==> src/rtl/qe_m_feeder.sv <==
// Operand sequencer feeding the QE_M input bus: buffers upstream commands in a FIFO and frames MAC bursts.
// Optional: define QE_FEED_TIMEOUT_EN to auto-close a MAC burst left idle for TIMEOUT cycles.
module qe_m_feeder #(
    parameter int DEPTH   = 8,
    parameter int LVL_W   = 4,
    parameter int TIMEOUT = 16
) (
    input  logic             clk,
    input  logic             reset,
    input  logic             cmd_valid,
    output logic             cmd_ready,
    input  logic             cmd_mode,
    input  logic             cmd_last,
    input  logic [7:0]       cmd_a,
    input  logic [7:0]       cmd_b,
    input  logic [7:0]       cmd_c,
    input  logic [7:0]       cmd_x,
    input  logic             feed_en,
    output logic             qe_valid_in,
    output logic             qe_last_input,
    output logic             qe_mode,
    output logic [7:0]       qe_a,
    output logic [7:0]       qe_b,
    output logic [7:0]       qe_c,
    output logic [7:0]       qe_x,
    output logic             busy,
    output logic             proto_err,
    output logic [LVL_W-1:0] fifo_level
);

    localparam int IDX_W = LVL_W - 1;

    typedef struct packed {
        logic       mode;
        logic       last;
        logic [7:0] a;
        logic [7:0] b;
        logic [7:0] c;
        logic [7:0] x;
    } cmd_t;

    typedef enum logic {
        IDLE,
        MAC_OPEN
    } state_t;

    if (DEPTH < 2 || (DEPTH & (DEPTH - 1)) != 0) begin : g_bad_depth
        $error("qe_m_feeder: DEPTH must be a power of 2 and at least 2");
    end
    if ((1 << (LVL_W - 1)) != DEPTH) begin : g_bad_lvl_w
        $error("qe_m_feeder: LVL_W must equal log2(DEPTH)+1");
    end
    if (TIMEOUT < 1) begin : g_bad_timeout
        $error("qe_m_feeder: TIMEOUT must be at least 1");
    end

    // ------------------------------------------------------------------
    // Command FIFO: pointers carry one extra wrap bit so level = wr - rd.
    // ------------------------------------------------------------------
    cmd_t             mem [DEPTH];
    logic [LVL_W-1:0] wr_ptr;
    logic [LVL_W-1:0] rd_ptr;
    logic [LVL_W-1:0] level;
    logic             full;
    logic             empty;
    logic             ready_q;
    logic             push;
    logic             do_pop;
    cmd_t             head;
    cmd_t             cmd_in;

    assign level      = wr_ptr - rd_ptr;
    assign full       = (level == LVL_W'(DEPTH));
    assign empty      = (level == '0);
    assign cmd_ready  = ready_q && !full;
    assign push       = cmd_valid && cmd_ready;
    assign head       = mem[rd_ptr[IDX_W-1:0]];
    assign fifo_level = level;

    assign cmd_in = '{mode: cmd_mode, last: cmd_last,
                      a: cmd_a, b: cmd_b, c: cmd_c, x: cmd_x};

    // ready_q holds cmd_ready low while reset is asserted and releases it on the first edge after.
    always_ff @(posedge clk or negedge reset) begin
        if (!reset) begin
            ready_q <= 1'b0;
            wr_ptr  <= '0;
            rd_ptr  <= '0;
        end else begin
            ready_q <= 1'b1;
            if (push)   wr_ptr <= wr_ptr + 1'b1;
            if (do_pop) rd_ptr <= rd_ptr + 1'b1;
        end
    end

    // NOTE: storage array is deliberately not reset; emptiness is tracked solely by the pointers.
    always_ff @(posedge clk) begin
        if (push) mem[wr_ptr[IDX_W-1:0]] <= cmd_in;
    end

    // ------------------------------------------------------------------
    // Burst FSM
    // ------------------------------------------------------------------
    state_t state;
    state_t nxt_state;
    logic   do_close;
    logic   proto_set;

`ifdef QE_FEED_TIMEOUT_EN
    localparam int CNT_W = $clog2(TIMEOUT + 1);
    logic [CNT_W-1:0] idle_cnt;
    logic             timeout_hit;

    assign timeout_hit = (idle_cnt >= CNT_W'(TIMEOUT));

    always_ff @(posedge clk or negedge reset) begin
        if (!reset) begin
            idle_cnt <= '0;
        end else if (state != MAC_OPEN || do_pop || do_close) begin
            idle_cnt <= '0;
        end else if (!timeout_hit) begin
            idle_cnt <= idle_cnt + 1'b1;
        end
    end
`else
    logic timeout_hit;
    assign timeout_hit = 1'b0;
`endif

    always_ff @(posedge clk or negedge reset) begin
        if (!reset) state <= IDLE;
        else        state <= nxt_state;
    end

    always_comb begin
        nxt_state = state;
        case (state)
            IDLE:     if (do_pop && head.mode && !head.last) nxt_state = MAC_OPEN;
            MAC_OPEN: if (do_close || (do_pop && head.last)) nxt_state = IDLE;
            default:  nxt_state = IDLE;
        endcase
    end

    // ------------------------------------------------------------------
    // Issue decision and next bus values
    // ------------------------------------------------------------------
    logic       nxt_valid;
    logic       nxt_last;
    logic       nxt_mode;
    logic [7:0] nxt_a;
    logic [7:0] nxt_b;
    logic [7:0] nxt_c;
    logic [7:0] nxt_x;

    // NOTE: every signal gets a default at the top so no path leaves one unassigned (no latches).
    always_comb begin
        do_pop    = 1'b0;
        do_close  = 1'b0;
        proto_set = 1'b0;
        nxt_valid = 1'b0;
        nxt_last  = 1'b0;
        nxt_mode  = qe_mode;
        nxt_a     = '0;
        nxt_b     = '0;
        nxt_c     = '0;
        nxt_x     = '0;

        if (feed_en && !empty) begin
            // A polynomial entry cannot enter an open burst: close it first, keep the entry queued.
            if (state == MAC_OPEN && !head.mode) begin
                do_close  = 1'b1;
                proto_set = 1'b1;
            end else begin
                do_pop = 1'b1;
            end
        end else if (feed_en && state == MAC_OPEN && timeout_hit) begin
            do_close = 1'b1;
        end

        if (do_pop) begin
            nxt_valid = 1'b1;
            nxt_last  = head.mode & head.last;
            nxt_mode  = head.mode;
            nxt_a     = head.a;
            nxt_b     = head.b;
            nxt_c     = head.c;
            nxt_x     = head.x;
        end else if (do_close) begin
            nxt_valid = 1'b1;
            nxt_last  = 1'b1;
            nxt_mode  = 1'b1;
        end
    end

    // NOTE: registered state is updated with non-blocking assignments only.
    always_ff @(posedge clk or negedge reset) begin
        if (!reset) begin
            qe_valid_in   <= 1'b0;
            qe_last_input <= 1'b0;
            qe_mode       <= 1'b0;
            qe_a          <= '0;
            qe_b          <= '0;
            qe_c          <= '0;
            qe_x          <= '0;
            proto_err     <= 1'b0;
        end else begin
            qe_valid_in   <= nxt_valid;
            qe_last_input <= nxt_last;
            qe_mode       <= nxt_mode;
            qe_a          <= nxt_a;
            qe_b          <= nxt_b;
            qe_c          <= nxt_c;
            qe_x          <= nxt_x;
            if (proto_set) proto_err <= 1'b1;
        end
    end

    assign busy = !empty || (state == MAC_OPEN);

endmodule

==> config.mk <==
export PLATFORM = ihp-sg13g2
export DESIGN_NAME = qe_m_feeder
export DESIGN_NICKNAME = d
export VERILOG_FILES = /design/src/rtl/qe_m_feeder.sv
export SDC_FILE = /design/constraint.sdc
export NUM_CORES = 1
export LEC_CHECK = 0
export BUFFER_PORTS_ARGS = -buffer_cell sg13g2_buf_1
export CAP_MARGIN = 20
export CORE_MARGIN = 24
export CORE_UTILIZATION = 45
export DETAILED_ROUTE_END_ITERATION = 16
export PLACE_DENSITY = 0.68
export SLEW_MARGIN = 15
export SYNTH_ARGS = -nofsm -noshare
export SYNTH_HDL_FRONTEND = slang
export SYNTH_SLANG_ARGS = --single-unit
==> constraint.sdc <==
create_clock -name clk -period 2.6 [get_ports clk]
set_input_delay 0.26 -clock clk [delete_from_list [all_inputs] [get_ports clk]]
set_output_delay 0.26 -clock clk [all_outputs]
set_load 0.03 [all_outputs]
Word level (Yosys, flattened, before mapping) --
Memory sizes are Yosys's and may differ from the RTL's. Cells that the tools add are included.
Storage, ports and cells: bits in writable memories 272, ROM bits 0, memories kept 1, flip-flop bits (word level) 46, bits in latches 0, output and inout port bits 42, input port bits 38, logic and storage cells 52
Memories:
- mem | words 8, width 34, read ports 1, clocked after memory_dff 0, write ports 1, RTL line 60 | cmd_t mem [DEPTH];
Cells by class: bitwise logic cells 2, $mul 0, order comparisons 0, div/mod/pow operators 0, eq/ne operators 1, add/subtract/negate cells 3, shifts and indexed selects 0, reductions and logical operators 15, mux-type cells 18
Operators with widths (number):
- 8-bit 2-to-1 mux | 4
- 1-bit 2-to-1 mux | 13
- 4-bit by 1-bit adder with 4-bit output (second input constant) | 2
- 1-bit logical AND | 7
- 4-bit equality test (second input constant) | 1
- 1-bit zero test | 4
- 4-bit zero test | 1
- 4-bit subtractor | 1
- 1-bit logical OR | 2
- 1-bit one-hot mux with 2 select lines | 1
- 2-bit nonzero test | 1
- 1-bit AND | 1
- 1-bit inverter | 1

Longest topological paths before layout --
Gate-level depths: netlist of the first run.
depth in word-level cells 9, gate-level depth with buffers 9, gate-level depth less buffers 5

Worst setup path before layout of the first run --
Ideal clock, no wire load.
path type register -> register, start register rd_ptr[1], end memory mem[0][33] (netlist name), cell stages (with the launch flop) 10, data arrival time 1.155 ns, clock period less this slack 1.273 ns, path buffers 4, library setup time 0.118 ns, required time 2.482 ns, setup slack 1.327 ns, path through dfrbpq_1 buf_8 xnor2_1 nand4_1 buf_2 nand3b_1 or4_1 buf_8 buf_16 mux2_1
On the way: word-level cells in the longest chain between the ends 7
Ends and longest elaborated chain:
- start: declaration | RTL line 62 | logic [LVL_W-1:0] rd_ptr;
- start signal: assignment | RTL line 92 | if (do_pop) rd_ptr <= rd_ptr + 1'b1;
- 4-bit subtractor | RTL line 72 | assign level = wr_ptr - rd_ptr;
- 4-bit equality test | RTL line 73 | assign full = (level == LVL_W'(DEPTH));
- 1-bit zero test | RTL line 75 | assign cmd_ready = ready_q && !full;
- 1-bit logical AND | RTL line 75
- 1-bit logical AND | RTL line 76 | assign push = cmd_valid && cmd_ready;
- 1-bit 2-to-1 mux | RTL line 98 | if (push) mem[wr_ptr[IDX_W-1:0]] <= cmd_in;
- 1-bit 2-to-1 mux (implied by the code) | RTL line 98
- end: declaration | RTL line 60
Every way passes these cells.

Worst setup path in the final report of the first run --
start register rd_ptr[2], end memory mem[6][17] (netlist name)
The elaborated chain is that of the path after synthesis.

==> results.md, run 1 <==
- Reg2reg start: rd_ptr[2]
- Share of layout cells above drive strength 1: roughly 5%
- Hold crit path type: input pin to asynchronous set/reset pin
- Final setup violation count: 0
- Die X: around 290 um
- Final net count: 1370
- CP Data Arrival Time: roughly 2.2 ns
- First-pass DRT Iterations: 4
- Die height: just under 300 um
- Unrepaired setup endpoints after global routing: false
- Worst-Margin Slew: around 0.7 ns
- Largest net degree at the start of global routing: 9
- Hpwl dp: 30620 um
- Placed cell count: approximately 1300
- Clock Tree Root: buf_8
- Reg2Reg Setup Slack: 0.59 ns
- CTS H-tree lvls: 3
- Top cell type's share of synthesized area: between 50% and 60%
- Commonest cells after routing, fill and taps aside: dfrbpq_1 (318), mux2_1 (277), tiehi (273), buf_1 (157), mux4_1 (66)
- Yosys top cell by area: dfrbpq_1
- Worst-path clk slew: roughly 0.030 ns
- Slew Limit Fails: 0
- Crit share post-route: between 70% and 80%
- CTS Sinks: 318
- Syn. warnings: 1
- Avg Cell Area, Syn: roughly 28 um2
- Routed vias/inst: between 5 and 6
- Rel. slew slack: 71.84%
- Mapped cell area: roughly 26000 um2
- DRT iter0 DRCs: about 280
- Clock tree buffer depth: 3
- Gr usage total: under 10%
- Area growth syn-to-layout: 14.76%
- CP Capture Type: flip-flop
- Multi-input gate area: between 9000 and 10000 um2
- Status: finished clean
- Synthesized flop and latch total: roughly 320
- Cts bufs inserted: 49
- Core Area: ~57000 um2
- Clock latency on the worst-skew pair: 0.31 ns
- P_leak: between 1500 and 2000 nW
- VDD IR max: about 8400 uV
- Via count: between 7000 and 8000
- Area contributors post-synth: dfrbpq_1 (59%), mux2_1 (19%), mux4_1 (9.6%)
- Design area: approximately 30000 um2
- CP required: ~2.8 ns
- Design Power: 0.01896 W
- Global-route wire length before repair: 63190 um
- Max-cap violations: 0
- # IOs: 80
- Initial antenna violation count: 0
- CP Launch Type: flip-flop
- Final RePlAce weighted congestion: approximately 0.49
- Cell Rows: 63
- Post-Synthesis Cells: 940
- Crit Path Class: flip-flop to flip-flop
- Port bufs: roughly 80
- Post-synthesis sequential area ratio: between 50% and 60%
- Final wirelength: slightly above 40000 um
- Worst clock skew: between 0.007 and 0.008 ns
- Cts hold-fix bufs: 0
- Number of global-route vias before repair: around 8700
- Placed cell area: roughly 28000 um2
- Power per Cell Area: ~630 nW/um2
- Register area: around 16000 um2
- Tap Cells: 0
- Final hold vios: 0
- Post-synth cell types: 29
- Routed len/inst: 31.02 um
- Most common cell after layout, fill and taps aside: dfrbpq_1
- TNS Setup: 0 ns
- Pins over their fanout limit: 0
- Filler Cell Count: 2955
- Worst setup startpoint: rd_ptr[2]
- Fin crit period: approximately 2.0 ns
- Routed Antenna Nets: 0
- Starting Density: between 40% and 50%
- Post-CTS sizing: 0
- Postcts setup bufs: 0
- Max Clk Rate: roughly 0.50 GHz
- CTS tree: done
- Full die area: roughly 84000 um2
- Max FO, Critical Path: 8
- Grt ovf: 0
- Post-Layout Cell Count: ~1300
- Drc violations: 0
worst paths after layout:
kind                       cells after the start         end
setup reg to reg                               6  mem[6][17]
hold / removal                                 1     qe_c[2]
setup / recovery                               6  mem[6][17]
hold reg to reg                                2   proto_err
max in group asynchronous                      3     qe_a[7]
min in group clk                               3   rd_ptr[3]
worst max-delay path: stages, from the launching register on:
cell	delay [ns]
dfrbpq_1	0.28
xnor2_1	0.17
nand4_1	0.12
nand3_1	0.19
nor2_1	0.59
buf_2	0.33
mux2_1	0.20
layer usage:
metal | up-vias | routed length, um | GRT usage [%] | part of all wire [%]
Metal5 | - | 2 | 0 | 0.0048
Metal4 | 2 | 377 | 0.01527 | 0.91
Metal3 | 50 | 18000 | 10.25 | 44
Metal2 | 3507 | 22950 | 16.07 | 56
Metal1 | 4185 | - | - | -
synth_stat cells:
cell type	number
nor2b_1	32
mux4_1	66
mux2_1	277
tiehi	1
dfrbpq_1	318
buf_1	51
a21o_1	1
buf_2	12
and2_1	4
or2_1	1
xnor2_1	13
nand3_1	5
buf_8	24
o21ai_1	7
nand4_1	4
or3_1	1
nor2b_2	1
buf_16	6
buf_4	9
nand3b_1	6
a21oi_1	37
xor2_1	2
and3_1	1
or4_1	2
nand2b_1	6
nor3_1	2
nand2_1	7
nor2_1	37
inv_1	7
state kept, by name, indices dropped and copies added (netlist names):
register       cells
qe_valid_in        1
qe_c               8
qe_last_input      1
qe_a               8
qe_b               8
ready_q            1
qe_x               8
mem              272
proto_err          1
state              1
qe_mode            1
wr_ptr             4
rd_ptr             4
cell families after synthesis:
group                  synth area share (%)
other                               0.02770
XOR/XNOR                             0.8310
flip-flops                            59.46
multiplexers                          28.78
buffers and inverters                 5.671
AND/OR/NAND/NOR                       3.663
AO/OA/AOI/OAI                         1.572
cell type report:
| type | instances | area share (%) |
|---|---|---|
| inverter | 7 | 0.1267 |
| clock buffer | 49 | 6.740 |
| multi-input combinational | 512 | 30.36 |
| sequential | 318 | 51.81 |
| clock inverter | 1 | 0.02414 |
| timing repair buffer | 171 | 4.327 |
| antenna | 1 | 0.01810 |
| tie | 273 | 6.589 |
stage by stage:
stage                     util [%]  setup WS, ns  hold WS [ns]
after floorplan                  -         1.327        0.2856
after detailed placement     48.85        0.5945        0.2760
after CTS                    52.39        0.5768        0.1825
after global routing         52.39        0.4322        0.1736
final                        52.40        0.5895        0.1869
after global placement       48.85        0.6213        0.2721
power by group:
group | internal, W | switching (W) | total [W]
clock network | 0.00248 | 0.00136 | 0.00385
registers | 0.00958 | 0.000752 | 0.0103
logic | 0.00290 | 0.00187 | 0.00478
total | 0.0150 | 0.00399 | 0.0190
No activity file was read; power rests on OpenSTA's default activity.
==> run 2: changes to the inputs <==
ABC_AREA = 1   (was default)
PLACE_DENSITY = 0.7   (was 0.68)
clock period = 1.84 ns   (was 2.6 ns; I/O delays follow)
==> run 2 against run 1 <==
  * Non-clock buffer count rose by 102
  * Routed wire length rose by 29%
  * Global-route usage rose by 1.7 points
  * Highest routed layer is now Metal4
==> results.md, run 2 <==
- Cell Rows: 63
- Drc violations: 0
- P_leak: roughly 1800 nW
- Routed Antenna Nets: 0
- Top cell type's share of synthesized area: between 50% and 60%
- Share of layout cells above drive strength 1: between 6 and 7%
- Port bufs: 79
- Status: finished clean
- CP Capture Type: flip-flop
- Gr usage total: under 10%
- Hold crit path type: input pin to flip-flop
- Post-synth cell types: 31
- Global-route wire length before repair: about 80000 um
- Design area: 31190 um2
- Area contributors post-synth: dfrbpq_1 (58%), nand2_1 (10%), o21ai_1 (8.7%)
- Crit Path Class: flip-flop to flip-flop
- CTS H-tree lvls: 3
- Max-cap violations: 0
- Post-synthesis sequential area ratio: 58.43%
- Fin crit period: 1.717 ns
- Starting Density: between 40% and 50%
- Largest net degree at the start of global routing: 9
- Mapped cell area: around 27000 um2
- Clock Tree Root: buf_8
- Commonest cells after routing, fill and taps aside: nand2_1 (367), dfrbpq_1 (313), tiehi (273), o21ai_1 (255), buf_1 (222)
- Grt ovf: 0
- Syn. warnings: 1
- TNS Setup: 0 ns
- CP Data Arrival Time: around 1.8 ns
- Clock latency on the worst-skew pair: roughly 0.31 ns
- Tap Cells: 0
- Rel. slew slack: between 80% and 90%
- Most frequent cell after synthesis: nand2_1
- Final RePlAce weighted congestion: between 0.5 and 0.6
- Metal3 WL: 25170 um
- Post-Synthesis Cells: roughly 1500
- Top FF cell, synth: dfrbpq_1
- Placed cell area: around 29000 um2
- # IOs: 80
- First-pass DRT Iterations: 4
- Most common library cells after synthesis: nand2_1 (367), dfrbpq_1 (318), o21ai_1 (255)
- Full die area: 84920 um2
- Worst clock skew: ~0.010 ns
- Avg Cell Area, Syn: 17.64 um2
- Via count: 11540
- Max FO, Critical Path: 8
- Hpwl dp: 40450 um
- Diodes inserted: 0
- DRT iter0 DRCs: 510
- Final net count: around 2000
- Pins over their fanout limit: 0
- Number of global-route vias before repair: 11860
- Routed len/inst: about 27 um
- Metal2 wire length: roughly 27000 um
- Metal4 WL: between 1500 and 2000 um
- Routed vias/inst: between 5 and 6
- Final setup violation count: 0
- Yosys top cell by area: dfrbpq_1
- Cts hold-fix bufs: 0
- CP required: 1.96 ns
- Slew Limit Fails: 0
- Final wirelength: ~53000 um
- Die height: just under 300 um
- Post-Layout Cell Count: a little under 2000
- Placed cell count: around 1900
- Synthesized flop and latch total: 318
- Crit share post-route: between 90% and 100%
- Worst-path clk slew: about 0.030 ns
- CTS tree: done
- Die X: 291.4 um
- Area growth syn-to-layout: 16.99%
- Power per Cell Area: ~860 nW/um2
- Unrepaired setup endpoints after global routing: true
- Cts bufs inserted: between 40 and 50
- Filler Cell Count: 3186
- Core Area: just under 60000 um2
- Max Clk Rate: approximately 0.58 GHz
- Worst-Margin Slew: approximately 0.27 ns
- VDD IR max: 18450 uV
- Initial antenna violation count: 0
- Final hold vios: 0
- Clock tree buffer depth: 3
- CTS Sinks: 318
- Most common cell after layout, fill and taps aside: nand2_1
- CP Launch Type: flip-flop
- Max reg flops: 272
run 2: area by class of cell:
cell class | count | area, um2 | share of cell area (%)
flip-flops and latches | 318 | 15590 | 49.97
multi-input cells | 979 | 8874 | 28.45
repair buffers | 273 | 2203 | 7.062
clock buffers | 49 | 2027 | 6.498
tie cells | 273 | 1981 | 6.352
inverters | 92 | 511.7 | 1.640
clock inverters | 1 | 7.258 | 0.02327
run 2: kinds of logic (layout without fill, tap and decap cells):
family	after synthesis	count (layout)	synth area share [%]
and+or+nand+nor	569	569	17.10
AOI/OAI and AO/OA	375	375	13.94
DFF	318	318	58.43
buffers and inverters	213	415	8.269
muxes	24	24	1.633
xor gates and xnor gates	11	11	0.5989
other	1	273	0.02722
run 2: path summary, 6_finish.rpt:
| check | from | to | slack, ns | cells past startpoint |
|---|---|---|---|---|
| setup / recovery | rd_ptr[1] | qe_b[5] | 0.12 | 10 |
| hold / removal | cmd_b[1] | mem[2][17] | 0.08 | 3 |
| setup reg to reg | rd_ptr[1] | qe_b[5] | 0.12 | 10 |
| hold reg to reg | mem[6][26] | mem[6][26] | 0.28 | 2 |
| max in group asynchronous | reset | qe_b[1] | 1.17 | 3 |
| min in group asynchronous | reset | qe_a[6] | 0.26 | 1 |
run 2: routing by layer:
| metal | up-vias | GRT usage (%) | part of all wire (%) |
|---|---|---|---|
| Metal5 | - | 0 | 0 |
| Metal3 | 253 | 13.92 | 47 |
| Metal2 | 5290 | 19.11 | 50 |
| Metal1 | 5997 | - | - |
| Metal4 | 0 | 0.05052 | 2.9 |
run 2: report_power, final:
| part | internal, W | switching, W |
|---|---|---|
| Sequential | 0.0136 | 0.00103 |
| Clock | 0.00351 | 0.00195 |
| Combinational | 0.00254 | 0.00416 |
run 2: repair_timing:
action,CTS,global route
pin swaps,0,2
cloned,0,0
resized for setup,3,25
endpoints found under the hold margin,0,0
setup buffers,0,5
setup endpoints to repair,12,262
run 2: worst max-delay path, cell delays in order, from the launching register on:
cell and delay, ns:
dfrbpq_1 0.22, inv_1 0.06, buf_1 0.24, o21ai_1 0.10, o21ai_1 0.11, nand2_1 0.09, nor2b_1 0.10, nand2_1 0.05
nand2_1 0.17, buf_8 0.14, nor3_1 0.23
run 2: metrics by stage:
step	power, W	utilization (%)	hold slack (ns)	setup WS [ns]
after floorplan	0.01915	-	0.2630	0.2459
after global placement	0.02103	50.15	0.2749	0.07049
after detailed placement	0.02126	50.15	0.2792	-0.01545
after CTS	0.02675	53.67	0.05417	0.0007423
after global routing	0.02804	53.82	0.05558	-0.007354
final	0.02676	53.82	0.07695	0.1226
